File: config.mk
export PLATFORM = ihp-sg13g2
export DESIGN_NAME = read_buffer
export DESIGN_NICKNAME = d
export VERILOG_FILES = /design/src/rtl/read_buffer_pkg.sv /design/src/rtl/read_buffer.sv
export SDC_FILE = /design/constraint.sdc
export NUM_CORES = 1
export LEC_CHECK = 0
export BUFFER_PORTS_ARGS = -buffer_cell sg13g2_buf_2
export CORE_MARGIN = 20
export CORE_UTILIZATION = 35
export DETAILED_ROUTE_END_ITERATION = 8
export PLACE_DENSITY = 0.66
export RECOVER_POWER = 25
export SLEW_MARGIN = 20
export SYNTH_ARGS = -nofsm -noshare
export SYNTH_HDL_FRONTEND = slang
export SYNTH_SLANG_ARGS = --single-unit
File: constraint.sdc
create_clock -name clk -period 15.9 [get_ports clk]
set_clock_uncertainty 0.2 [all_clocks]
set_input_delay 1.59 -clock clk [delete_from_list [all_inputs] [get_ports clk]]
set_output_delay 1.59 -clock clk [all_outputs]
set_load 0.05 [all_outputs]
File: src/rtl/read_buffer_pkg.sv
// -----------------------------------------------------------------------------
// read_buffer_pkg
//   Shared constants for the line-unpacking stage that sits between the AXI
//   read-data channel and the element FIFOs of the PageRank engine.
//
//   LINE_W   : default memory line width in bits
//   WORD_W   : default element width in bits
//   IDX_W    : width of the element index (base / bounds / pointer)
//   ELEMS()  : number of elements of a given width in a LINE_W line
// -----------------------------------------------------------------------------
package read_buffer_pkg;

    localparam int LINE_W = 512;
    localparam int WORD_W = 64;
    localparam int IDX_W  = 8;

    function automatic int ELEMS(input int width);
        return LINE_W / width;
    endfunction

endpackage : read_buffer_pkg

File: src/rtl/read_buffer.sv
// -----------------------------------------------------------------------------
// read_buffer
//   Captures one FULL_WIDTH-bit memory line when the read-data qualifier fires
//   and then emits the elements [base, min(bounds, N)) one per cycle, MSB-first,
//   whenever the downstream FIFO can accept data.
//
// Parameters
//   FULL_WIDTH : line width in bits
//   WIDTH      : element width in bits; N = FULL_WIDTH/WIDTH must be 1..255
//
// Ports
//   clk        in   rising-edge clock
//   rst        in   asynchronous active-high reset
//   rready     in   line-capture strobe (rvalid & matching rid)
//   rdata      in   line data, sampled when rready=1
//   odata_req  in   downstream can accept an element
//   base       in   first element index to emit, sampled with rdata
//   bounds     in   exclusive end index, sampled with rdata
//   oready     out  one-cycle valid for odata
//   odata      out  element data (holds its last value while oready=0)
// -----------------------------------------------------------------------------
module read_buffer
    import read_buffer_pkg::*;
#(
    parameter int FULL_WIDTH = LINE_W,
    parameter int WIDTH      = WORD_W
) (
    input  logic                  clk,
    input  logic                  rst,
    input  logic                  rready,
    input  logic [FULL_WIDTH-1:0] rdata,
    input  logic                  odata_req,
    input  logic [IDX_W-1:0]      base,
    input  logic [IDX_W-1:0]      bounds,
    output logic                  oready,
    output logic [WIDTH-1:0]      odata
);

    localparam int               N     = FULL_WIDTH / WIDTH;
    localparam logic [IDX_W-1:0] N_IDX = IDX_W'(N);

    logic [FULL_WIDTH-1:0] r_line;
    logic [IDX_W-1:0]      r_ptr;
    logic [IDX_W-1:0]      r_end;
    logic                  r_oready;
    logic [WIDTH-1:0]      r_odata;

    logic [WIDTH-1:0]      w_elems [N];
    logic [WIDTH-1:0]      w_sel;
    logic [IDX_W-1:0]      w_end_clamped;
    logic                  w_draining;
    logic                  w_emit;

    // Element 0 lives in the top bits of the line.
    generate
        for (genvar gi = 0; gi < N; gi++) begin : g_elem
            assign w_elems[gi] = r_line[FULL_WIDTH-1-WIDTH*gi -: WIDTH];
        end
    endgenerate

    // Pointer-driven element mux. Pointer values >= N only occur when the
    // block is idle, where the selected value is never used.
    always_comb begin
        w_sel = '0;
        for (int i = 0; i < N; i++) begin
            if (r_ptr == IDX_W'(i)) begin
                w_sel = w_elems[i];
            end
        end
    end

    // Requests past the end of the line are clamped to the line length.
    assign w_end_clamped = (bounds < N_IDX) ? bounds : N_IDX;

    assign w_draining = (r_ptr < r_end);

    // A capture on the same edge takes priority over emission.
    assign w_emit = !rready && w_draining && odata_req;

    always_ff @(posedge clk or posedge rst) begin
        if (rst) begin
            r_line   <= '0;
            r_ptr    <= '0;
            r_end    <= '0;
            r_oready <= 1'b0;
            r_odata  <= '0;
        end else if (rready) begin
            // New line replaces whatever was left of the previous one.
            r_line   <= rdata;
            r_ptr    <= base;
            r_end    <= w_end_clamped;
            r_oready <= 1'b0;
        end else if (w_emit) begin
            r_oready <= 1'b1;
            r_odata  <= w_sel;
            r_ptr    <= r_ptr + 1'b1;
        end else begin
            r_oready <= 1'b0;
        end
    end

    assign oready = r_oready;
    assign odata  = r_odata;

endmodule : read_buffer

Word level (Yosys, flattened, before mapping). Index checks and enable logic that the tools add are counted. W data, S select, Z words.

Flip-flop bits (word level): 593. Input bits: 532. Word-level logic and storage cells: 35.

$add $sub $neg: 1. Order comparisons: 2. Equality and inequality tests: 7. Muxes and demuxes: 13. Bitwise gates (word level): 1. Reductions and logical operators: 6.

Operator list (number): $mux W64 (8); $eq A8 B3 Y1 const B (4); $mux W8 (3); $eq A8 B2 Y1 const B (2); $add A8 B1 Y8 const B (1); $eq A8 B1 Y1 const B (1); $logic_not A8 Y1 (1); $lt A8 B4 Y1 const B (1); $lt A8 B8 Y1 (1); $logic_and A1 B1 Y1 (2); $mux W1 (2); $reduce_and A2 Y1 (1); $reduce_bool A2 Y1 (1); $logic_not A1 Y1 (1); $not A1 Y1 (1).

Logic depth before layout (Yosys ltp). Gate-level depths: netlist of the first run.

Depth after elaboration: 9. Depth in mapped cells: 11.

Worst setup path after synthesis of the first run. No wires, ideal clock.

Path kind: input-to-reg. Start: input rready. End: register r_odata[10], in the netlist odata[10]. Library setup time: 0.123 ns. Arrival time: 2.408 ns. Data required time: 15.577 ns. Slack: 13.168 ns. Stages on the path: 9. Buffers on the path: 5. Cells stage by stage: buf_4 inv_1 nand3_1 buf_2 nor2_2 buf_4 buf_16 buf_8 mux2_1.

Longest elaborated chain between the ends: 4. Elaborated cells between the ends (all ways): 5. Classes of those cells: bitwise (1); reduce/logical (4).

Ends and longest elaborated chain: from (decl) (RTL line read_buffer.sv:30) `input logic rready,`; $logic_not A1 Y1 (RTL line read_buffer.sv:78) `assign w_emit = !rready && w_draining && odata_req;`; $logic_and A1 B1 Y1 (2 in series) (RTL line read_buffer.sv:78); $reduce_and A2 Y1 (no line) (*); to (signal assigned) (RTL line read_buffer.sv:95) `r_odata <= w_sel;`; to (decl) (RTL line read_buffer.sv:46) `logic [WIDTH-1:0] r_odata;`.

Every way passes the cells marked *; elsewhere a longest branch is shown, timed or not. A chain may end at the register's enable or synchronous reset.

Worst setup path after layout of the first run.
Start: input rready. End: register r_line[115].

RTL lines: to (signal assigned) (RTL line read_buffer.sv:89) `r_line <= rdata;`; to (decl) (RTL line read_buffer.sv:42) `logic [FULL_WIDTH-1:0] r_line;`.

No word-level cell between the ends.

==> results of run 1 <==
-- worst max-delay path, cell delays in order --
cell and delay, ps:
buf_1 170, buf_1 270, buf_1 280, buf_1 260
buf_1 190, buf_1 210, buf_1 210, buf_1 230
buf_1 230, mux2_1 210
-- power breakdown --
part | switching, W | internal (W)
combinational | 0.000214 | 0.000204
sequential | 0.0000516 | 0.00213
clock | 0.000450 | 0.000890
-- cell families (layout without fill, tap and decap cells) --
| family | Yosys count | after routing | synth area share, % |
|---|---|---|---|
| flops | 589 | 589 | 60.1 |
| simple gates | 196 | 196 | 3.53 |
| mux | 685 | 685 | 27.0 |
| buf+inv | 185 | 998 | 3.82 |
| compound gates | 247 | 247 | 5.55 |
-- registers in the layout, indices dropped and copies added, names as in the netlist --
name	flops
r_ptr	8
r_end	4
oready	1
odata	64
r_line	512
-- metrics by stage --
| stage | hold slack (ps) | util [%] | power [W] |
|---|---|---|---|
| 5_1_grt | 120 | 42.9 | 0.00405 |
| 2_1_floorplan | 96.8 | - | 0.00252 |
| 4_1_cts | 116 | 42.9 | 0.00395 |
| 3_3_place_gp | 107 | 39.6 | 0.00260 |
| 3_5_place_dp | 109 | 39.6 | 0.00261 |
| 6_report | 113 | 42.9 | 0.00394 |
-- per-layer routing --
metal   GRT usage [%]  vias up  routed length (um)
Metal5              0        -                  69
Metal4          0.177        6                3340
Metal3           17.3      411               63700
Metal2           24.4     9031               70600
Metal1              -     9095                   -
-- cell type report --
type | instances | area, um2 | area share [%]
clock buffers | 98 | 4420 | 7.60
inverters | 31 | 178 | 0.306
multi-input cells | 1128 | 17300 | 29.8
flip-flops and latches | 589 | 28900 | 49.6
repair buffers | 869 | 7390 | 12.7
-- layout by cell type, fill, tap and decap left out, types with 28 or more instances in the layout --
cell and count:
a22oi_1 131, buf_2 595, dfrbpq_1 589, inv_1 28, a221oi_1 32, buf_1 274
buf_16 97, o21ai_1 36, nand2_1 58, a21oi_1 44, nor2_1 37, mux2_1 658
-- worst paths after layout --
kind	start	end	slack, ps
worst max register to register	r_ptr[0]	odata[37]	12790
min in group asynchronous	rst	r_line[251]	1410
max in group asynchronous	rst	r_line[98]	12260
worst min-delay path	r_line[248]	r_line[248]	110
worst max-delay path	rready	r_line[115]	12090
worst min register to register	r_line[248]	r_line[248]	110
==> summary by stage, run 1 <==
GRT
The via count of the first global-routing pass came to 20400. The maximum number of pins on one net before global-route repair is 17. Across every metal layer, demand over resource in global routing totals 10.3%. The first global-routing pass estimated 188000 um of wire.

The number of antenna violations at the first check in global routing is 2. The overflow left after global routing is 0.

Power
In this run the static leakage power is 5310 nW. For this design the ratio of total power to cell area is 67.8 mW/mm2. The worst-case IR drop observed on VDD is 1.14 mV.

Run status
The flow ran to the end, but the final reports show violations. The checks that failed: fanout limit.

Min path
Along the worst hold path, the cell count comes to 1. The min-delay analysis places its worst path in the category register to register.

STA
The max-slew violation total from the final report is 0. The hold violation total from the final report is 0. Measured against its own limit, the worst slew margin works out to 42.0%. Setup repair after global routing left no endpoint under its margin.

The worst-margin pin slew is 1450 ps. The minimum setup slack in the final design is 12090 ps. The max-fanout violation count was 1. For this run, the top clock speed supported by timing is 0.262 GHz. The post-layout minimum cycle time is 3810 ps. The final setup violation count is 0. In the finished design, the share of the clock period the worst path needs comes to 24.0%. For the final routed database, the setup TNS stands at 0 ps.

Clock tree
The root cell of the clock tree is buf_16. In this run the post-CTS setup repair buffer count came out at 0. After clock tree synthesis, the flow added hold-fix buffers numbering 0.

The clock buffer count from CTS is 91. The deepest clock path buffer count is 3. CTS built an H-tree with a depth of 4. Clock-pin slew was measured on the worst setup and hold paths at 20 ps. The clock latency reported for the late side of the worst-skew pair is 360 ps. TritonCTS built the clock tree. The sink count of the clock tree is 589.

The number of gates resized after cts is 0.

Logic synthesis
Yosys attributes the largest share of cell area to dfrbpq_1 (60%), mux2_1 (25%), a22oi_1 (3.0%), mux4_1 (2.1%), buf_1 (1.1%). The mean cell area of the mapped netlist is 25.2 um2. The portion of synthesized cell area occupied by the leading cell type is 60.1%. The unique cell type count in the Yosys netlist is 34. The most common flop cell mapped by yosys is dfrbpq_1. Synthesis produced 1902 cells. The cell accounting for the most synthesized area is dfrbpq_1.

The cell area that synthesis handed to floorplanning was 0.0480 mm2. The yosys synthesis warning count is 1. After synthesis, the most frequently instantiated cells are mux2_1 (658), dfrbpq_1 (589), a22oi_1 (131). The net count after synthesis is 2434. The most frequent cell after synthesis is mux2_1. Sequential cells were found to cover 60.1% of the synthesized design area. The synthesized design contains 589 register bits.

Die
The floorplan die area is 0.168 mm2. In this run the horizontal extent of the chip is 410 um. The number of primary I/O pins is 597. In this run the core area contains 97 standard-cell rows. From bottom edge to top edge, the die measures 410 um. For this floorplan the total number of well-tap instances is 0. Once the floorplan was initialized, standard cells occupied 35.4% of the core.

The core region is 0.136 mm2.

Finish
The antenna cell count is 0. The number of cells in the finished layout apart from fillers is 2715. The number of filler instances in the final layout is 7716. The net count reported at finish is 3242. From synthesis to final layout, the design area changed by 21.2%.

The post-layout instance area is 0.0582 mm2. The ratio of cells with drive above 1 in the final layout is 26.0%.

Placement
At the end of routability-driven placement, the weighted congestion stood at 0.594. After detailed placement, the design holds a cell count of 2617. The count of input and output buffers is 596. The wire-length estimate of the detail-placed layout is 111000 um. The placement-stage worst setup slack is 11820 ps. The placed standard-cell area is 0.0537 mm2.

Worst setup path
Of all nets on the critical path, the largest fanout is 8. Counting cells, the worst reg-to-reg path comes to 10. By startpoint and endpoint, the worst setup path is classified as primary input to register. At the worst endpoint, the required time is 15930 ps.

The worst setup path is captured at a register. STA classifies the critical path startpoint as a primary input. For the worst setup path, the data arrival time is 3840 ps.

Drt
For this block, the routed nets add up to 138000 um of wire. The number of antenna-violating nets in the routed design is 0. Before antenna repair, the detailed router went through 5 iterations. The average vias per placed instance is 6.83. The post-detailed-route DRC marker count is 0. The routed layout has 18500 vias. The number of DRC markers after the initial detailed-route iteration is 1119. The routed length per placed instance is 50.7 um.

Flow run
Max-cap violations in this run came to 0.
(Power assumes the default switching activity.)
==> run 2: changes to the inputs <==
==> constraint.sdc (replaced) <==
create_clock -name clk -period 3.6 [get_ports clk]
set_clock_uncertainty 0.2 [all_clocks]
set_input_delay 0.36 -clock clk [delete_from_list [all_inputs] [get_ports clk]]
set_output_delay 0.36 -clock clk [all_outputs]
set_load 0.05 [all_outputs]
==> run 2 against run 1 <==
Against the previous run:
- the flow still finishes with violations (fanout limit)
- sequential share of layout area decreased by 6.4 points
- cell area grew 15%
- first-iteration DRC count is 19% higher
- total power rose to 4.5 times the previous value
- routed wire length increased by 12%
- sequential power increased to 4.4 times the previous value
- combinational power rose to 5.4 times the previous value
- worst hold slack got worse by 40 ps
- via count is 17% higher
- worst setup slack got worse by 11000 ps
- non-clock buffer count rose by 540
- critical path type is now register to register
==> summary by stage, run 2 (synthesis results as in run 1) <==
STA
The worst-margin pin slew is 789 ps (-666 ps). Based on the critical path, the design can be clocked at up to 0.369 GHz. The headroom to the max-slew limit is 68.5% (+27 points). The final critical path takes up 75.4% of the cycle. Setup repair after global routing left no endpoint under its margin. The max-slew violation total from the final report came to 0 (unchanged). The setup total negative slack was 0 ps (unchanged). Counting I/O delays and the setup requirement, the final critical path takes 2710 ps. The max-fanout violation count is 1 (unchanged). The hold violation total from the final report is 0 (unchanged). The final setup violation count is 0 (unchanged).

Power
The combinational fraction of design power came to 12.6% (+2.0 points). The leakage power figure came to 4990 nW (-6.1%). The sum of internal, switching and leakage power came to 0.0179 W (+350%). The clock group share of total power is 33.5% (-0.6 points). The fraction of power spent switching nets is 18.7% (+0.50 points). The worst IR drop on VDD is 3.26 mV (+190%). The power density of the placed cells is 267 mW/mm2 (+290%). The cell internal power dissipation is 0.0145 W (+350%). The sequential group share of total power is 53.9% (-1.4 points).

The switching component of the power is 0.00333 W (+370%).

Worst setup path
The path depth of the worst reg2reg path is 10 (unchanged). The most prevalent standard cell on the critical path is buf_1. The destination of the worst register-to-register timing path is odata[1].

The minimum setup slack among reg-to-reg paths is 890 ps (-11900 ps). The critical register-to-register path startpoint is r_ptr[0]. The critical path required time is 3610 ps (-12320 ps). The critical path launch point type is a register. The largest fanout on the critical path was 8 (unchanged). The delay contributed by the slowest stage of the critical path came to 390 ps (+110 ps).

The buffer and inverter count on the worst path is 5 (-4). The critical path in this run is classified as register to register. The arrival time reported for the critical path endpoint is 2730 ps (-1110 ps). The signal on the critical path passes through buf_1 -> buf_1 -> inv_4 -> a21oi_1 -> a221oi_1 -> nor3_1 -> nor2_2 -> buf_2 -> buf_1 -> mux2_1. On the critical path, the stage with the largest delay is an instance of nor3_1. On the critical path the largest part of the delay comes from buffers and inverters.

The endpoint type of the worst setup path is a register.

Die
The number of primary I/O pins came to 597 (unchanged). The die width is 410 um (unchanged). The tap cell instance count is 0 (unchanged). The floorplan core area is 0.136 mm2 (unchanged). The number of core rows is 97 (unchanged). The effective utilization at floorplan is 35.4% (unchanged). The floorplan die area is 0.168 mm2 (unchanged). The vertical extent of the die is 410 um (unchanged).

Drt
The number of antenna-violating nets in the routed design is 0 (unchanged). The average vias per placed instance was 6.66 (-2.4%). The total length of routed Metal3 wires is 66800 um (+4.8%). The highest layer touched by signal routing is Metal5. The total number of vias is 21700 (+17%).

The sum of Metal4 wire segment lengths after detailed routing is 6940 um (+110%). The post-detailed-route DRC marker count came to 0 (unchanged). The final wirelength is 154000 um (+12%).

The routed length per placed instance is 47.3 um (-6.7%). The total iterations of the first detailed-routing run is 5 (unchanged). The wire length on Metal2 is 80100 um (+13%). The number of DRC markers after the initial detailed-route iteration came to 1327 (+19%).

Placement
The count of input and output buffers is 596 (unchanged). The placed wire-length estimate is 112000 um (+0.26%). The instance count after placement with tap cells included is 2633 (+0.61%). The last weighted congestion value of the routability-driven placer came to 0.589 (-0.98%).

GRT
The first-pass GRT wire length came to 211000 um (+12%). The overflow left after global routing is 0 (unchanged). The overall routing resource usage is 11.5% (+1.2 points). The via count of the first global-routing pass came to 23000 (+13%).

The number of antenna violations at the first check in global routing was 1 (-1). The maximum number of pins on one net before global-route repair came to 17 (unchanged).

Min path
The number of cells on the worst hold path was 2 (+1). The worst hold path begins at rdata[59]. The endpoint with the worst hold slack is r_line[59]. The path class of the lowest-slack min-delay path is primary input to register.

Clock tree
The number of setup buffers added after CTS is 0 (unchanged). The clock buffer count from CTS came to 91 (unchanged). TritonCTS built the clock tree. The clock-pin transition on the worst setup and hold timing paths came to 30 ps (about the same). The sink count of the clock tree is 589 (unchanged). The deepest clock path buffer count came to 3 (unchanged). The root cell of the clock tree is buf_16. The clock latency reported for the late side of the worst-skew pair is 360 ps (about the same).

The number of levels the H-tree was split into is 4 (unchanged).

Finish
The largest register by flop count is r_line. The antenna cell count is 0 (unchanged). The library cell used most frequently in the layout, excluding fill and tap cells, is mux2_1.

The number of flip-flops in the largest register was 512 (unchanged). The total area of multi-input combinational cells is 0.0173 mm2 (unchanged). The number of filler instances in the final layout is 6976 (-9.6%). The area overhead of the layout relative to synthesis is 39.2%.

The library cells used most frequently in the layout, excluding fill and tap cells, are mux2_1 (658), buf_2 (604), dfrbpq_1 (589), dlygate4sd3_1 (524), buf_1 (281). The net count reported at finish was 3782 (+17%). The ratio of cells with drive above 1 in the final layout was 21.9% (-4.0 points). The area taken by flip-flops and latches is 0.0289 mm2 (unchanged).

The number of cells in the finished layout apart from fillers was 3255 (+20%). The core occupancy in the finished layout came to 49.3% (+6.4 points).

Run status
The checks that failed: fanout limit. The run finished, with violations left.

Flow run
The number of maximum-capacitance constraint violations was 0 (unchanged).
[run 2: cell count changes in the layout (fill, tap and decap cells not counted)]
cell           before  now
buf_2             595  604
dlygate4sd3_1       0  524
buf_1             274  281
[run 2: repair_timing]
item / in CTS / in global routing
endpoints found under the hold margin: 518 / 6
hold buffers: 518 / 6
resized for setup: 0 / 0
[run 2: area by class of cell]
class / instances / area share, %
Clock buffer: 98 / 6.62
Multi-Input combinational cell: 1128 / 25.9
Inverter: 31 / 0.266
Sequential cell: 589 / 43.2
Timing Repair Buffer: 1409 / 24.0
[run 2: worst max-delay path by stage]
stage | from | to | cells after the start | slack [ps]
2_1_floorplan | rst | odata[0] | 1 | 310
3_3_place_gp | r_ptr[0] | odata[38] | 10 | 1120
3_5_place_dp | r_ptr[0] | odata[30] | 10 | 960
4_1_cts | r_ptr[0] | odata[30] | 10 | 920
5_1_grt | r_ptr[0] | odata[1] | 10 | 700
6_report | r_ptr[0] | odata[1] | 10 | 890
[run 2: routing by layer]
metal | track usage [%] | vias to the layer above
Metal4 | 0.854 | 11
Metal2 | 28.0 | 10800
Metal3 | 18.1 | 748
Metal1 | - | 10200
Metal5 | 0.0264 | -
[run 2: worst register-to-register path, stage by stage (launching register included)]
cell and delay, ps:
dfrbpq_1 250, buf_1 180, buf_1 370, inv_4 100
a21oi_1 100, a221oi_1 60, nor3_1 390, nor2_2 250
buf_2 220, buf_1 260, mux2_1 180
[run 2: stage by stage]
| step | hold WS, ps | instance area, um2 | setup slack [ps] |
|---|---|---|---|
| 4_1_cts | 0.846 | 66800 | 925 |
| 3_3_place_gp | 108 | 53900 | 1120 |
| 2_1_floorplan | 96.8 | 48000 | 314 |
| 3_5_place_dp | 109 | 53900 | 958 |
| 6_report | 73.2 | 66900 | 887 |
| 5_1_grt | 45.5 | 66900 | 698 |
[run 2: power by group through the flow]
stage / sequential (W) / combinational, W / clock (W)
CTS: 0.00962 / 0.00222 / 0.00598
detailed placement: 0.00967 / 0.00185 / 0
floorplan: 0.00968 / 0.00117 / 0
finish: 0.00963 / 0.00225 / 0.00599
global route: 0.00966 / 0.00240 / 0.00622
global placement: 0.00966 / 0.00184 / 0
==> run 3: changes to the inputs <==
==> constraint.sdc (replaced) <==
create_clock -name clk -period 2.55 [get_ports clk]
set_clock_uncertainty 0.2 [all_clocks]
set_input_delay 0.255 -clock clk [delete_from_list [all_inputs] [get_ports clk]]
set_output_delay 0.255 -clock clk [all_outputs]
set_load 0.05 [all_outputs]
==> run 3 against run 2 <==
Against the previous run:
- the run still ends with fanout limit unresolved
- maximum frequency grew 28%
- worst hold slack improved by 17 ps
- count of clock-buffer cells in the layout stayed put
- total power rose by 41%
- sequential share of layout area is 0.23 points lower
- highest routed layer unchanged
- clock power rose by 41%
- largest cell class unchanged
- register-to-register slack got worse by 450 ps
==> summary by stage, run 3 (synthesis results as in run 1) <==
Worst setup path
The critical path required time was 2570 ps (-1040 ps). In this run the critical register-to-register path is captured at odata[47]. The largest fanout on the critical path is 8 (unchanged).

The critical register-to-register path startpoint is r_ptr[0]. The critical setup path kind is register to register. The buffer and inverter count on the worst path was 4 (-1).

The delay contributed by the slowest stage of the critical path is 260 ps (-130 ps). The kind of cell with the highest combined delay along the critical path is buffers and inverters. Walking the worst path, the cells encountered are buf_1 -> buf_1 -> buf_1 -> buf_1 -> mux4_1 -> a22oi_1 -> nand2_1 -> mux2_1. The minimum setup slack among reg-to-reg paths is 430 ps (-450 ps).

The path depth of the worst reg2reg path came to 8 (-2). The worst setup path is launched from a register. The arrival time reported for the critical path endpoint was 2140 ps (-590 ps). STA classifies the critical path endpoint as a register. The slowest stage cell on the critical path is dfrbpq_1. The most prevalent standard cell on the critical path is buf_1.

Die
The die width came to 410 um (unchanged). The tap cell instance count is 0 (unchanged). The vertical extent of the die is 410 um (unchanged). The number of core rows was 97 (unchanged). The floorplan die area is 0.168 mm2 (unchanged). The number of primary I/O pins came to 597 (unchanged). The floorplan core area is 0.136 mm2 (unchanged). The effective utilization at floorplan is 35.4% (unchanged).

STA
The top achievable clock speed is 0.473 GHz (+28%). The hold violation total from the final report is 0 (unchanged). Setup repair after global routing left no endpoint under its margin.

The headroom to the max-slew limit came to 77.7% (+9.1 points). The final setup violation count came to 0 (unchanged). The max-fanout violation count came to 1 (unchanged). The max-slew violation total from the final report came to 0 (unchanged). The post-layout minimum cycle time was 2120 ps (-598 ps). The post-route fraction of the period consumed by the critical path came to 82.9% (+7.6 points). The worst-margin pin slew is 560 ps (-229 ps). The setup total negative slack is 0 ps (unchanged).

Min path
The min-delay analysis places its worst path in the category primary input to register. The number of cells on the worst hold path is 4 (+2). For hold timing, the worst endpoint is r_end[3].

The startpoint of the lowest-slack hold path is bounds[7].

GRT
The maximum number of pins on one net before global-route repair came to 17 (unchanged). The via count of the first global-routing pass is 23200 (+0.93%). The overall routing resource usage is 11.8% (+0.33 points). The first-pass GRT wire length came to 215000 um (+2.1%).

The number of antenna violations at the first check in global routing is 4 (+3). The overflow left after global routing came to 0 (unchanged).

Power
The switching component of the power came to 0.00473 W (+42%). The power density of the placed cells is 376 mW/mm2 (+41%). The worst IR drop on VDD is 8.67 mV (+170%). The sum of internal, switching and leakage power is 0.0253 W (+41%). The fraction of power spent switching nets came to 18.7% (+0.066 points).

The combinational fraction of design power was 12.7% (about the same). The leakage power figure is 4970 nW (-0.27%). The cell internal power dissipation is 0.0205 W (+41%). The sequential group share of total power is 53.8% (about the same).

The clock group share of total power is 33.5% (about the same).

Finish
Ranked by flip-flop count, first place goes to r_line. The area overhead of the layout relative to synthesis is 40.0%. The number of flip-flops in the largest register is 512 (unchanged). The ratio of cells with drive above 1 in the final layout is 21.8% (-0.11 points). The commonest non-fill, non-tap cell in the layout is mux2_1. In the layout the commonest cells are mux2_1 (658), buf_2 (603), dfrbpq_1 (589), dlygate4sd3_1 (529), buf_1 (306). The core occupancy in the finished layout is 49.5% (+0.27 points). The net count reported at finish was 3816 (+0.90%). The antenna cell count is 0 (unchanged).

Placement
The placed wire-length estimate is 113000 um (+1.5%). The last weighted congestion value of the routability-driven placer is 0.600 (+2.0%). The count of input and output buffers is 596 (unchanged).

Clock tree
The sink count of the clock tree was 589 (unchanged). The tree is rooted in a buf_16. The clock latency reported for the late side of the worst-skew pair is 350 ps (about the same).

The clock-pin transition on the worst setup and hold timing paths is 30 ps (about the same). The number of gates resized after cts came to 0 (unchanged). The number of levels the H-tree was split into was 4 (unchanged). TritonCTS built the clock tree.

The deepest clock path buffer count is 3 (unchanged). The clock buffer count from CTS is 91 (unchanged).

Run status
The run finished, with violations left. The final reports fail on fanout limit.

Drt
The number of DRC markers after the initial detailed-route iteration was 1520 (+15%). The total iterations of the first detailed-routing run is 5 (unchanged). The routed length per placed instance came to 47.8 um (+1.0%). The final wirelength is 157000 um (+2.1%). The total number of vias is 22000 (+1.5%).

The number of antenna-violating nets in the routed design was 0 (unchanged). The post-detailed-route DRC marker count is 0 (unchanged). The average vias per placed instance came to 6.70 (+0.49%).

Flow run
The number of maximum-capacitance constraint violations is 0 (unchanged).
run 3: cell types whose count changed in the layout (fill, tap and decap cells not counted), sizes merged:
cell         delta
buf            +29
dlygate4sd3     +5
run 3: worst max path at each step:
stage | from | endpoint | slack, ps | depth (start not counted)
2_1_floorplan | rst | odata[0] | 600 | 1
3_3_place_gp | r_ptr[2] | odata[22] | 520 | 9
3_5_place_dp | rready | r_line[91] | 460 | 7
4_1_cts | r_ptr[0] | odata[47] | 480 | 8
5_1_grt | r_ptr[2] | odata[34] | 320 | 7
6_report | r_ptr[0] | odata[47] | 430 | 8
run 3: tightest hold or removal path: cells and delay by family:
kind | cells | cell delay [ps]
AND/OR/NAND/NOR | 2 | 200
AO/OA/AOI/OAI | 1 | 60
buffers and inverters | 1 | 60
run 3: layout make-up:
type / instances / area [um2]
Clock buffer: 98 / 4420
Fill cell: 6967 / 68500
Inverter: 31 / 178
Multi-Input combinational cell: 1128 / 17300
Sequential cell: 589 / 28900
Timing Repair Buffer: 1443 / 16400
run 3: power groups by stage:
stage / Clock, W / Sequential (W) / Combinational, W
6_report: 0.00847 / 0.0136 / 0.00322
5_1_grt: 0.00881 / 0.0136 / 0.00343
4_1_cts: 0.00845 / 0.0136 / 0.00318
3_5_place_dp: 0 / 0.0137 / 0.00265
3_3_place_gp: 0 / 0.0136 / 0.00263
2_1_floorplan: 0 / 0.0136 / 0.00166
run 3: per-stage QoR:
step / instance area (um2) / cells / setup WS, ps / hold slack, ps
floorplan: 48000 / 1902 / 600 / 96.8
global placement: 54200 / 2662 / 518 / 108
detailed placement: 54200 / 2662 / 457 / 109
CTS: 67300 / 3288 / 485 / 1.13
global route: 67200 / 3289 / 317 / 30.7
finish: 67200 / 3289 / 435 / 89.8
run 3: layer usage:
layer | up-vias | wire length, um | global-route usage (%)
Metal1 | 10200 | - | -
Metal2 | 11000 | 81100 | 29.1
Metal4 | 8 | 7400 | 0.598
Metal3 | 780 | 68700 | 18.6
Metal5 | - | 57 | 0
run 3: timing repair:
item / CTS / global route
endpoints found under the hold margin: 524 / 1
setup buffers: 0 / 0
hold buffers: 528 / 1
